**src/rtl/processing_unit_mc.sv**
```systemverilog
// Multi-cycle LC-3 style datapath core: register file, SR1/SR2/DR muxes, NZP register, ALU with start/done handshake.
// Single-cycle ops finish 1 cycle after i_START; MUL takes DATA_W+1 cycles; i_START is dropped while o_BUSY.
module processing_unit_mc #(
    parameter int DATA_W   = 16,
    parameter int NUM_REGS = 8,
    parameter int ADDR_W   = $clog2(NUM_REGS),
    parameter int IMM_W    = 5
) (
    input  logic              i_CLK,
    input  logic              i_RST,
    input  logic              i_LD_REG,
    input  logic              i_LD_CC,
    input  logic [ADDR_W-1:0] i_DR_FIELD,
    input  logic [ADDR_W-1:0] i_SR1_FIELD,
    input  logic [ADDR_W-1:0] i_SR2_FIELD,
    input  logic [1:0]        i_SR1MUX,
    input  logic [1:0]        i_DRMUX,
    input  logic              i_IMM_SEL,
    input  logic [IMM_W-1:0]  i_IMM,
    input  logic [2:0]        i_ALUK,
    input  logic              i_START,
    input  logic [DATA_W-1:0] i_bus,
    output logic [DATA_W-1:0] o_SR1_Out,
    output logic [DATA_W-1:0] o_ToBus,
    output logic              o_BUSY,
    output logic              o_DONE,
    output logic [2:0]        o_NZP
);

    localparam int SH_W  = $clog2(DATA_W);
    localparam int CNT_W = $clog2(DATA_W + 1);

    localparam logic [2:0] ALU_ADD   = 3'b000;
    localparam logic [2:0] ALU_AND   = 3'b001;
    localparam logic [2:0] ALU_NOT   = 3'b010;
    localparam logic [2:0] ALU_PASSA = 3'b011;
    localparam logic [2:0] ALU_SHL   = 3'b100;
    localparam logic [2:0] ALU_SRA   = 3'b101;
    localparam logic [2:0] ALU_MUL   = 3'b110;

    typedef enum logic [1:0] {
        S_IDLE    = 2'd0,
        S_MUL_RUN = 2'd1,
        S_DONE    = 2'd2
    } state_t;

    logic [DATA_W-1:0] regs_q [NUM_REGS];
    logic [ADDR_W-1:0] sr1_addr;
    logic [ADDR_W-1:0] dr_addr;
    logic [DATA_W-1:0] sr1_val;
    logic [DATA_W-1:0] opb;
    logic [DATA_W-1:0] imm_sext;
    logic [SH_W-1:0]   sh_amt;
    logic [DATA_W-1:0] alu_res;

    state_t            state_q, state_d;
    logic [DATA_W-1:0] mula_q, mula_d;
    logic [DATA_W-1:0] mulb_q, mulb_d;
    logic [DATA_W-1:0] acc_q, acc_d;
    logic [DATA_W-1:0] acc_step;
    logic [CNT_W-1:0]  cnt_q, cnt_d;
    logic [DATA_W-1:0] tobus_q, tobus_d;
    logic [2:0]        nzp_q;

    always_comb begin
        sr1_addr = '0;
        case (i_SR1MUX)
            2'b00:   sr1_addr = i_DR_FIELD;
            2'b01:   sr1_addr = i_SR1_FIELD;
            2'b10:   sr1_addr = ADDR_W'(NUM_REGS - 2);
            default: sr1_addr = '0;
        endcase
    end

    always_comb begin
        dr_addr = '0;
        case (i_DRMUX)
            2'b00:   dr_addr = i_DR_FIELD;
            2'b01:   dr_addr = ADDR_W'(NUM_REGS - 2);
            2'b10:   dr_addr = ADDR_W'(NUM_REGS - 1);
            default: dr_addr = '0;
        endcase
    end

    // Reads are asynchronous, so a same-cycle write is only visible after the edge.
    always_ff @(posedge i_CLK) begin
        if (i_RST) begin
            for (int i = 0; i < NUM_REGS; i++) begin
                regs_q[i] <= '0;
            end
        end else if (i_LD_REG) begin
            regs_q[dr_addr] <= i_bus;
        end
    end

    assign sr1_val  = regs_q[sr1_addr];
    assign imm_sext = {{(DATA_W - IMM_W){i_IMM[IMM_W-1]}}, i_IMM};
    assign opb      = i_IMM_SEL ? imm_sext : regs_q[i_SR2_FIELD];
    assign sh_amt   = opb[SH_W-1:0];

    always_comb begin
        alu_res = '0;
        case (i_ALUK)
            ALU_ADD:   alu_res = sr1_val + opb;
            ALU_AND:   alu_res = sr1_val & opb;
            ALU_NOT:   alu_res = ~sr1_val;
            ALU_PASSA: alu_res = sr1_val;
            ALU_SHL:   alu_res = sr1_val << sh_amt;
            ALU_SRA:   alu_res = DATA_W'($signed(sr1_val) >>> sh_amt);
            default:   alu_res = '0;
        endcase
    end

    assign acc_step = acc_q + (mulb_q[0] ? mula_q : '0);

    always_comb begin
        state_d = state_q;
        mula_d  = mula_q;
        mulb_d  = mulb_q;
        acc_d   = acc_q;
        cnt_d   = cnt_q;
        tobus_d = tobus_q;
        case (state_q)
            S_IDLE: begin
                if (i_START) begin
                    if (i_ALUK == ALU_MUL) begin
                        mula_d  = sr1_val;
                        mulb_d  = opb;
                        acc_d   = '0;
                        cnt_d   = CNT_W'(DATA_W);
                        state_d = S_MUL_RUN;
                    end else begin
                        tobus_d = alu_res;
                        state_d = S_DONE;
                    end
                end
            end
            S_MUL_RUN: begin
                acc_d  = acc_step;
                mula_d = mula_q << 1;
                mulb_d = mulb_q >> 1;
                cnt_d  = cnt_q - CNT_W'(1);
                // Final step: its partial sum goes straight to the output register.
                if (cnt_q == CNT_W'(1)) begin
                    tobus_d = acc_step;
                    state_d = S_DONE;
                end
            end
            S_DONE:  state_d = S_IDLE;
            default: state_d = S_IDLE;
        endcase
    end

    always_ff @(posedge i_CLK) begin
        if (i_RST) begin
            state_q <= S_IDLE;
            mula_q  <= '0;
            mulb_q  <= '0;
            acc_q   <= '0;
            cnt_q   <= '0;
            tobus_q <= '0;
        end else begin
            state_q <= state_d;
            mula_q  <= mula_d;
            mulb_q  <= mulb_d;
            acc_q   <= acc_d;
            cnt_q   <= cnt_d;
            tobus_q <= tobus_d;
        end
    end

    always_ff @(posedge i_CLK) begin
        if (i_RST) begin
            nzp_q <= 3'b010;
        end else if (i_LD_CC) begin
            nzp_q <= {i_bus[DATA_W-1], (i_bus == '0), (!i_bus[DATA_W-1] && (i_bus != '0))};
        end
    end

    assign o_SR1_Out = sr1_val;
    assign o_ToBus   = tobus_q;
    assign o_BUSY    = (state_q != S_IDLE);
    assign o_DONE    = (state_q == S_DONE);
    assign o_NZP     = nzp_q;

endmodule

```
**config.mk**
```make
export PLATFORM = ihp-sg13g2
export DESIGN_NAME = processing_unit_mc
export DESIGN_NICKNAME = d
export VERILOG_FILES = /design/src/rtl/processing_unit_mc.sv
export SDC_FILE = /design/constraint.sdc
export NUM_CORES = 1
export LEC_CHECK = 0
export CAP_MARGIN = 20
export CELL_PAD_IN_SITES_DETAIL_PLACEMENT = 1
export CELL_PAD_IN_SITES_GLOBAL_PLACEMENT = 1
export CORE_AREA = 25 25 285 288
export DETAILED_ROUTE_END_ITERATION = 7
export DIE_AREA = 0 0 310 313
export DONT_BUFFER_PORTS = 1
export MAX_ROUTING_LAYER = Metal4
export PLACE_DENSITY = 0.78
export SYNTH_ARGS = -nofsm -noshare
export SYNTH_HDL_FRONTEND = slang
export SYNTH_SLANG_ARGS = --single-unit
```
**constraint.sdc**
```tcl
create_clock -name i_CLK -period 7 [get_ports i_CLK]
set_input_delay 1.75 -clock i_CLK [delete_from_list [all_inputs] [get_ports i_CLK]]
set_output_delay 1.75 -clock i_CLK [all_outputs]
set_load 0.05 [all_outputs]
```
==> results of run 1 <==
Yosys cell counts, drive strengths merged:
cell / count
mux2: 126
a21oi: 134
tiehi: 1
nand2: 311
nand4: 8
xnor2: 31
or2: 20
nor2: 134
or3: 21
nor2b: 43
a21o: 33
and3: 14
dfrbpq: 202
nor4: 13
or4: 11
mux4: 77
nand2b: 29
inv: 68
nand3: 44
and2: 35
buf: 287
and4: 4
xor2: 11
o21ai: 211
nand3b: 23
a221oi: 43
a22oi: 64
nor3: 27
worst max-delay path: stages:
cell and delay [ns]:
nor3_1 0.17, a21o_1 0.21, buf_1 0.32, buf_1 0.37, mux4_1 0.32, mux2_1 0.38
sequential cells by signal, summed over array words and instances, names as in the netlist:
name,cells
state_q,2
regs_q,128
o_ToBus,16
o_NZP,3
acc_q,16
mula_q,16
mulb_q,16
cnt_q,5
path summary, 6_finish.rpt:
kind | start | end | slack (ns) | cells after the start
worst max-delay path | i_SR1MUX[0] | o_SR1_Out[14] | 1.70 | 6
worst min register to register | cnt_q[2]$_SDFFE_PP0P_ | cnt_q[2]$_SDFFE_PP0P_ | 0.31 | 2
worst min-delay path | cnt_q[2]$_SDFFE_PP0P_ | cnt_q[2]$_SDFFE_PP0P_ | 0.31 | 2
worst max register to register | regs_q[6][0]$_SDFFCE_PN0P_ | o_ToBus[9]$_SDFFE_PP0P_ | 3.95 | 13
power by group:
part           switching, mW  total, mW  internal (mW)
clock network          0.372       1.02          0.650
registers             0.0288       1.63           1.60
logic                  0.208      0.368          0.160
layout make-up:
cell class | instances | area (µm²) | area share [%]
flip-flops and latches | 202 | 9900 | 31.7
clock buffers | 34 | 1430 | 4.60
repair buffers | 148 | 1070 | 3.44
inverters | 68 | 385 | 1.23
multi-input cells | 1467 | 16900 | 54.3
tie cells | 202 | 1470 | 4.70
logic make-up after synthesis:
group,Yosys count,share of synthesized area (%)
AND/OR/NAND/NOR,737,20.7
AO/OA/AOI/OAI,485,16.3
buffers and inverters,355,10.5
multiplexers,203,17.4
flip-flops,202,33.0
XOR/XNOR,42,2.03
other,1,0.0242
metrics by stage:
stage / hold slack, ns / cell area [µm²] / std cells / worst slack, ns
after detailed placement: 0.307 / 29800 / 2087 / 1.63
after global routing: 0.336 / 31200 / 2121 / 1.48
after CTS: 0.313 / 31200 / 2121 / 1.63
after floorplan: 0.277 / 31500 / 2226 / 2.20
final: 0.313 / 31200 / 2121 / 1.70
after global placement: 0.297 / 29800 / 2087 / 1.69
per-layer routing:
metal   part of all wire, %  GRT usage (%)  wire [µm]
Metal2                   52           25.6      39700
Metal3                   43           15.0      32500
Metal4                  5.5          0.679       4210
Metal5                    0              -          0
==> results.json, run 1 <==
{
  "outcome": "finished clean",
  "die_h_um": 313,
  "final_cell_mix": "nand2_1 (311), o21ai_1 (211), dfrbpq_1 (202), tiehi (202), buf_1 (148)",
  "power_mw": 3.02,
  "diodes": 0,
  "core_area_um2": 67600,
  "relSlewSlack_pct": 80.4,
  "grt_max_degree": 105,
  "routed_wl_um": 76500,
  "tightest_slew_ns": 0.492,
  "irDropWorstVdd_mv": 1.75,
  "required_ns": 5.25,
  "die_area_um2": 97000,
  "root_buffer": "buf_8",
  "io_buffers": 0,
  "syn_inst": 2025,
  "first_global_vias": 15100,
  "ys_types": 37,
  "cap_violations": 0,
  "ys_warn_count": 1,
  "die_x_um": 310,
  "ys_seq_area_share_pct": 33.0,
  "layout_commonest_cell": "nand2_1",
  "grt_pass1_wl_um": 115000,
  "cts_tree": "done",
  "overflow": 0,
  "synth_top_cell_by_area": "dfrbpq_1",
  "grt.total_usage_pct": 13.9,
  "syn_to_final_growth_pct": 3.97,
  "drt-pass1-iter-count": 5,
  "finalCritPeriodShare_pct": 75.6,
  "final_nets": 2163,
  "fin_worst_skew_ns": 0.0160,
  "cts_hold_buf": 0,
  "clock_sinks": 202,
  "hpwlAfterDp_um": 59000,
  "drt_iter0_drc": 1103,
  "boundaryPins": 80,
  "drc": 0,
  "cts_buffers": 31,
  "cts_resized": 0,
  "end_kind": "output port",
  "finalCriticalPeriod_ns": 5.30,
  "cts_buffer_depth": 3,
  "gp_congestion": 0.644,
  "hold_viol_final": 0,
  "rows": 69,
  "crit_type": "input port to output port",
  "max_freq_ghz": 0.189,
  "dr_total_vias": 14900,
  "syn-cell-area_um2": 30000,
  "drv_fanout": 0,
  "cellPowerDensity_nw_per_um2": 96.8,
  "nFillCells": 4699,
  "antenna_found_initial": 0,
  "yosysTopAreaCellShare_pct": 33.0,
  "cts_setup_buffers": 0,
  "cts_max_level": 2,
  "ys_ff_latch": 202,
  "critPathMaxFanout": 79,
  "nWellTaps": 0,
  "synth.top_cells.by_area": "dfrbpq_1 (33%), mux4_1 (9.8%), mux2_1 (7.6%), nand2_1 (7.5%), o21ai_1 (6.4%)",
  "clock_latency_ns": 0.32,
  "fin_setup_tns_ns": 0,
  "rsz0062_at_grt": "no",
  "power_leakage_nw": 2210,
  "antenna_left": 0,
  "drv_slew": 0,
  "clkTransAtPathRegs_ns": 0.03,
  "critical_path_arrival_ns": 3.55,
  "start_util_pct": 44.4,
  "drive_gt1_share_pct": 2.26,
  "finalSetupViolations": 0,
  "final_core_util_pct": 46.1,
  "hold_path.class": "register to register",
  "syn_area_per_cell_um2": 14.8,
  "start_kind": "input port",
  "via_per_inst": 7.03,
  "wl_per_cell_um": 36.1
}
No activity file was read; power rests on OpenSTA's default activity.
==> run 2: changes to the inputs <==
- clock period: 7 -> 5.4 ns (I/O delays scaled with it)
==> run 2 against run 1 <==
- utilization hardly changed
- largest cell class unchanged
- count of clock-buffer cells in the layout stayed put
- critical path type unchanged
- power is 29% higher
- largest power group unchanged
- die area stayed put
- highest routed layer unchanged
==> results.json, run 2 (synthesized netlist as in run 1, its figures left out) <==
{
  "outcome": "finished clean",
  "syn_to_final_growth_pct": 3.88,
  "die_x_um": 310,
  "boundaryPins": 80,
  "finalCriticalPeriod_ns": 4.33,
  "gp_congestion": 0.667,
  "max_freq_ghz": 0.231,
  "fin_setup_tns_ns": 0,
  "die_h_um": 313,
  "critPathMaxFanout": 79,
  "io_buffers": 0,
  "grt_pass1_wl_um": 116000,
  "grt_max_degree": 105,
  "final_cell_mix": "nand2_1 (311), o21ai_1 (211), dfrbpq_1 (202), tiehi (202), buf_1 (144)",
  "start_kind": "input port",
  "finalCritPeriodShare_pct": 80.1,
  "drv_slew": 0,
  "cts_tree": "done",
  "fin_worst_skew_ns": 0.0172,
  "whs_endpoint": "acc_q[13]$_SDFFE_PP0P_",
  "nFillCells": 4734,
  "drt_iter0_drc": 1098,
  "tightest_slew_ns": 0.685,
  "grt.total_usage_pct": 14.0,
  "worst_hold_startpoint": "acc_q[13]$_SDFFE_PP0P_",
  "cts_max_level": 2,
  "drt-pass1-iter-count": 5,
  "fin_cells": 2117,
  "clkTransAtPathRegs_ns": 0.03,
  "nWellTaps": 0,
  "min_path_cells": 2,
  "cpMaxStageDelayCell": "buf_1",
  "hold_viol_final": 0,
  "largest_reg_flops": 128,
  "core_area_um2": 67600,
  "hold_path.class": "register to register",
  "irDropWorstVdd_mv": 3.40,
  "cts_resized": 0,
  "diodes": 0,
  "routed_wl_um": 76900,
  "cp_num_buf_inv": 1,
  "drc": 0,
  "required_ns": 4.05,
  "clock_latency_ns": 0.32,
  "drt-metal2-wl_um": 40100,
  "path_cells": "nor3_1 > a21o_1 > buf_1 > mux4_1 > mux2_1",
  "start_util_pct": 44.4,
  "cts_hold_buf": 0,
  "routed-wl-metal3_um": 32600,
  "die_area_um2": 97000,
  "reg2reg_to": "o_ToBus[6]$_SDFFE_PP0P_",
  "worst_slack_ns": 1.07,
  "final_nets": 2159,
  "hpwlAfterDp_um": 59900,
  "rows": 69,
  "top_register": "regs_q",
  "rsz0062_at_grt": "no",
  "overflow": 0,
  "slowest_delay_ns": 0.40,
  "multi_input_area_um2": 16900,
  "crit_type": "input port to output port",
  "wl_per_cell_um": 36.3,
  "metal4_length_um": 4200,
  "cellPowerDensity_nw_per_um2": 125,
  "seq_area_um2": 9900,
  "via_per_inst": 7.05,
  "cts_buffers": 31,
  "finalSetupViolations": 0,
  "ff2ff_path_depth": 12,
  "cts_setup_buffers": 0,
  "relSlewSlack_pct": 72.7,
  "cap_violations": 0,
  "pre_cts_ws_ns": 0.978,
  "critical_path_arrival_ns": 2.98,
  "first_global_vias": 15100,
  "antenna_left": 0,
  "power_leakage_nw": 2210,
  "r2r-start": "regs_q[4][1]$_SDFFCE_PN0P_",
  "antenna_found_initial": 1,
  "root_buffer": "buf_8",
  "drv_fanout": 0,
  "end_kind": "output port",
  "clock_sinks": 202,
  "dr_total_vias": 14900,
  "r2r_setup_slack_ns": 2.59,
  "cpLargestDelayFamily": "multiplexers",
  "highest_layer": "Metal4",
  "dpl.cell_count": 2083,
  "drive_gt1_share_pct": 2.27,
  "cts_buffer_depth": 3,
  "layout_commonest_cell": "nand2_1"
}
## run 2: cell types whose count changed in the layout (fill, tap and decap cells not counted), sizes merged
cell  change
buf       -4
## run 2: stage by stage
step	power (mW)	util [%]	instance area (µm²)	hold WS, ns
after detailed placement	2.59	44.0	29700	0.309
after floorplan	2.55	-	31500	0.277
after CTS	3.91	46.1	31200	0.318
after global routing	4.01	46.1	31200	0.335
after global placement	2.58	44.0	29700	0.293
final	3.91	46.1	31200	0.315
## run 2: layer usage
layer / vias to the layer above / track usage, %
Metal1: 7234 / -
Metal2: 7149 / 25.8
Metal3: 539 / 15.1
Metal4: 0 / 0.670
Metal5: - / -
## run 2: final cells by class
class | instances | area share (%)
flip-flops and latches | 202 | 31.8
inverters | 68 | 1.23
tie cells | 202 | 4.70
repair buffers | 144 | 3.35
multi-input cells | 1467 | 54.3
clock buffers | 34 | 4.60
## run 2: worst max path at each step
stage | slack (ns) | from | cells after the start | end
floorplan | 1.40 | i_SR1MUX[1] | 10 | o_SR1_Out[15]
global placement | 1.05 | i_SR1MUX[0] | 5 | o_SR1_Out[12]
detailed placement | 0.98 | i_SR1MUX[0] | 13 | o_ToBus[10]$_SDFFE_PP0P_
CTS | 1.00 | i_SR1MUX[0] | 5 | o_SR1_Out[12]
global route | 0.88 | i_SR1MUX[0] | 5 | o_SR1_Out[12]
finish | 1.07 | i_SR1MUX[0] | 5 | o_SR1_Out[12]
## run 2: worst min-delay path, stage by stage, from the launching register on
cell	delay, ns
dfrbpq_1	0.18
o21ai_1	0.05
a21oi_1	0.05
## run 2: where the power goes
group	internal, mW	total (mW)	switching, mW
registers	2.07	2.11	0.0379
clock network	0.843	1.32	0.476
logic	0.207	0.479	0.272
total	3.12	3.91	0.785
==> run 3: changes to the inputs <==
- PLACE_DENSITY: 0.78 -> 0.81
- clock period: 5.4 -> 3.6 ns (I/O delays scaled with it)
==> run 3 against run 2 <==
- clock power up 49%
- largest power group unchanged
- cell count up 1.5%
- setup slack worse by 0.77 ns
- sequential share of layout area down 0.32 points
- power up 50%
- sequential cell count unchanged
- critical path type unchanged
- hold slack worse by 0.011 ns
- first-iteration DRC count down 1.3%
- die area unchanged
- wire length up 1.2%
==> results.json, run 3 (synthesized netlist as in run 1, its figures left out) <==
{
  "outcome": "finished clean",
  "end_kind": "output port",
  "layout_commonest_cell": "nand2_1",
  "crit_type": "input port to output port",
  "routed-wl-metal3_um": 33100,
  "rsz0062_at_grt": "no",
  "cts_hold_buf": 0,
  "tightest_slew_ns": 0.856,
  "final_core_util_pct": 46.6,
  "cap_violations": 0,
  "final_nets": 2190,
  "fin_worst_skew_ns": 0.0151,
  "metal4_length_um": 4520,
  "boundaryPins": 80,
  "gp_congestion": 0.747,
  "cts_resized": 0,
  "dpl.cell_count": 2114,
  "start_util_pct": 44.4,
  "irDropWorstVdd_mv": 12.9,
  "drc": 0,
  "finalCriticalPeriod_ns": 3.30,
  "drt_iter0_drc": 1084,
  "power_mw": 5.86,
  "hold_viol_final": 0,
  "fin_setup_tns_ns": 0,
  "finalSetupViolations": 0,
  "cts_buffer_depth": 3,
  "rows": 69,
  "clock_latency_ns": 0.31,
  "via_per_inst": 7.06,
  "syn_to_final_growth_pct": 4.95,
  "fin_cells": 2148,
  "critPathMaxFanout": 79,
  "hpwlAfterDp_um": 60700,
  "seq_area_um2": 9900,
  "die_h_um": 313,
  "wl_per_cell_um": 36.2,
  "final_cell_mix": "nand2_1 (311), o21ai_1 (211), dfrbpq_1 (202), tiehi (202), buf_1 (158)",
  "grt_pass1_wl_um": 117000,
  "top_register": "regs_q",
  "start_kind": "input port",
  "die_x_um": 310,
  "cpMaxStageDelayCell": "a21o_1",
  "die_area_um2": 97000,
  "slowest_delay_ns": 0.33,
  "core_area_um2": 67600,
  "diodes": 0,
  "cpLargestDelayFamily": "multiplexers",
  "nFillCells": 4738,
  "drt-metal2-wl_um": 40100,
  "power_leakage_nw": 2180,
  "clkTransAtPathRegs_ns": 0.03,
  "cts_setup_buffers": 0,
  "finalCritPeriodShare_pct": 91.6,
  "cp_num_buf_inv": 2,
  "largest_reg_flops": 128,
  "dr_total_vias": 15200,
  "required_ns": 2.70,
  "drt-pass1-iter-count": 4,
  "io_buffers": 0,
  "cellPowerDensity_nw_per_um2": 186,
  "path_cells": "nor3_1 > a21o_1 > buf_8 > mux4_1 > mux2_1 > buf_1",
  "drv_fanout": 0,
  "routed_wl_um": 77800,
  "overflow": 0,
  "multi_input_area_um2": 16900,
  "max_freq_ghz": 0.303,
  "nWellTaps": 0,
  "grt_max_degree": 105,
  "grt.total_usage_pct": 14.2,
  "critical_path_arrival_ns": 2.40,
  "drive_gt1_share_pct": 3.03,
  "cts_tree": "done",
  "drv_slew": 0,
  "first_global_vias": 15400,
  "antenna_left": 0,
  "cts_buffers": 31,
  "clock_sinks": 202,
  "antenna_found_initial": 0,
  "hold_path.class": "register to register",
  "relSlewSlack_pct": 65.9,
  "cts_max_level": 2,
  "root_buffer": "buf_8"
}
## run 3: cell count changes in the layout (fill, tap and decap cells not counted)
cell,previous run,this run
buf_1,144,158
buf_8,5,8
buf_2,0,10
buf_4,0,4
## run 3: worst paths after layout
| check | from | endpoint | slack (ns) | cells past startpoint |
|---|---|---|---|---|
| max | i_SR1MUX[0] | o_SR1_Out[12] | 0.30 | 6 |
| min | regs_q[4][14]$_SDFFCE_PN0P_ | regs_q[4][14]$_SDFFCE_PN0P_ | 0.30 | 2 |
| max reg2reg | regs_q[6][6]$_SDFFCE_PN0P_ | o_ToBus[13]$_SDFFE_PP0P_ | 1.00 | 12 |
| min reg2reg | regs_q[4][14]$_SDFFCE_PN0P_ | regs_q[4][14]$_SDFFCE_PN0P_ | 0.30 | 2 |
## run 3: cell type report
cell class,instances,area share [%]
Sequential cell,202,31.4
Timing Repair Buffer,175,4.34
Inverter,68,1.22
Multi-Input combinational cell,1467,53.8
Clock buffer,34,4.55
Tie cell,202,4.66
## run 3: where the power goes
group	switching, mW	internal [mW]	total, mW
Combinational	0.408	0.320	0.729
Clock	0.704	1.26	1.97
Sequential	0.0569	3.11	3.16
## run 3: routing by layer
metal,track usage [%],part of all wire (%),vias up
Metal5,-,0,-
Metal4,0.604,5.8,0
Metal3,15.4,43,581
Metal2,26.1,52,7308
Metal1,-,-,7284
## run 3: tightest hold or removal path: stages, from the launching register on
cell	delay [ns]
dfrbpq_1	0.18
nand2_1	0.04
o21ai_1	0.05
## run 3: through the flow
step                      cell area, µm²  hold WS [ns]  worst slack, ns
after floorplan                    31500         0.277            0.501
after global placement             30000         0.298            0.240
after detailed placement           30000         0.300            0.107
after CTS                          31500         0.308            0.253
after global routing               31500         0.319            0.100
final                              31500         0.304            0.302
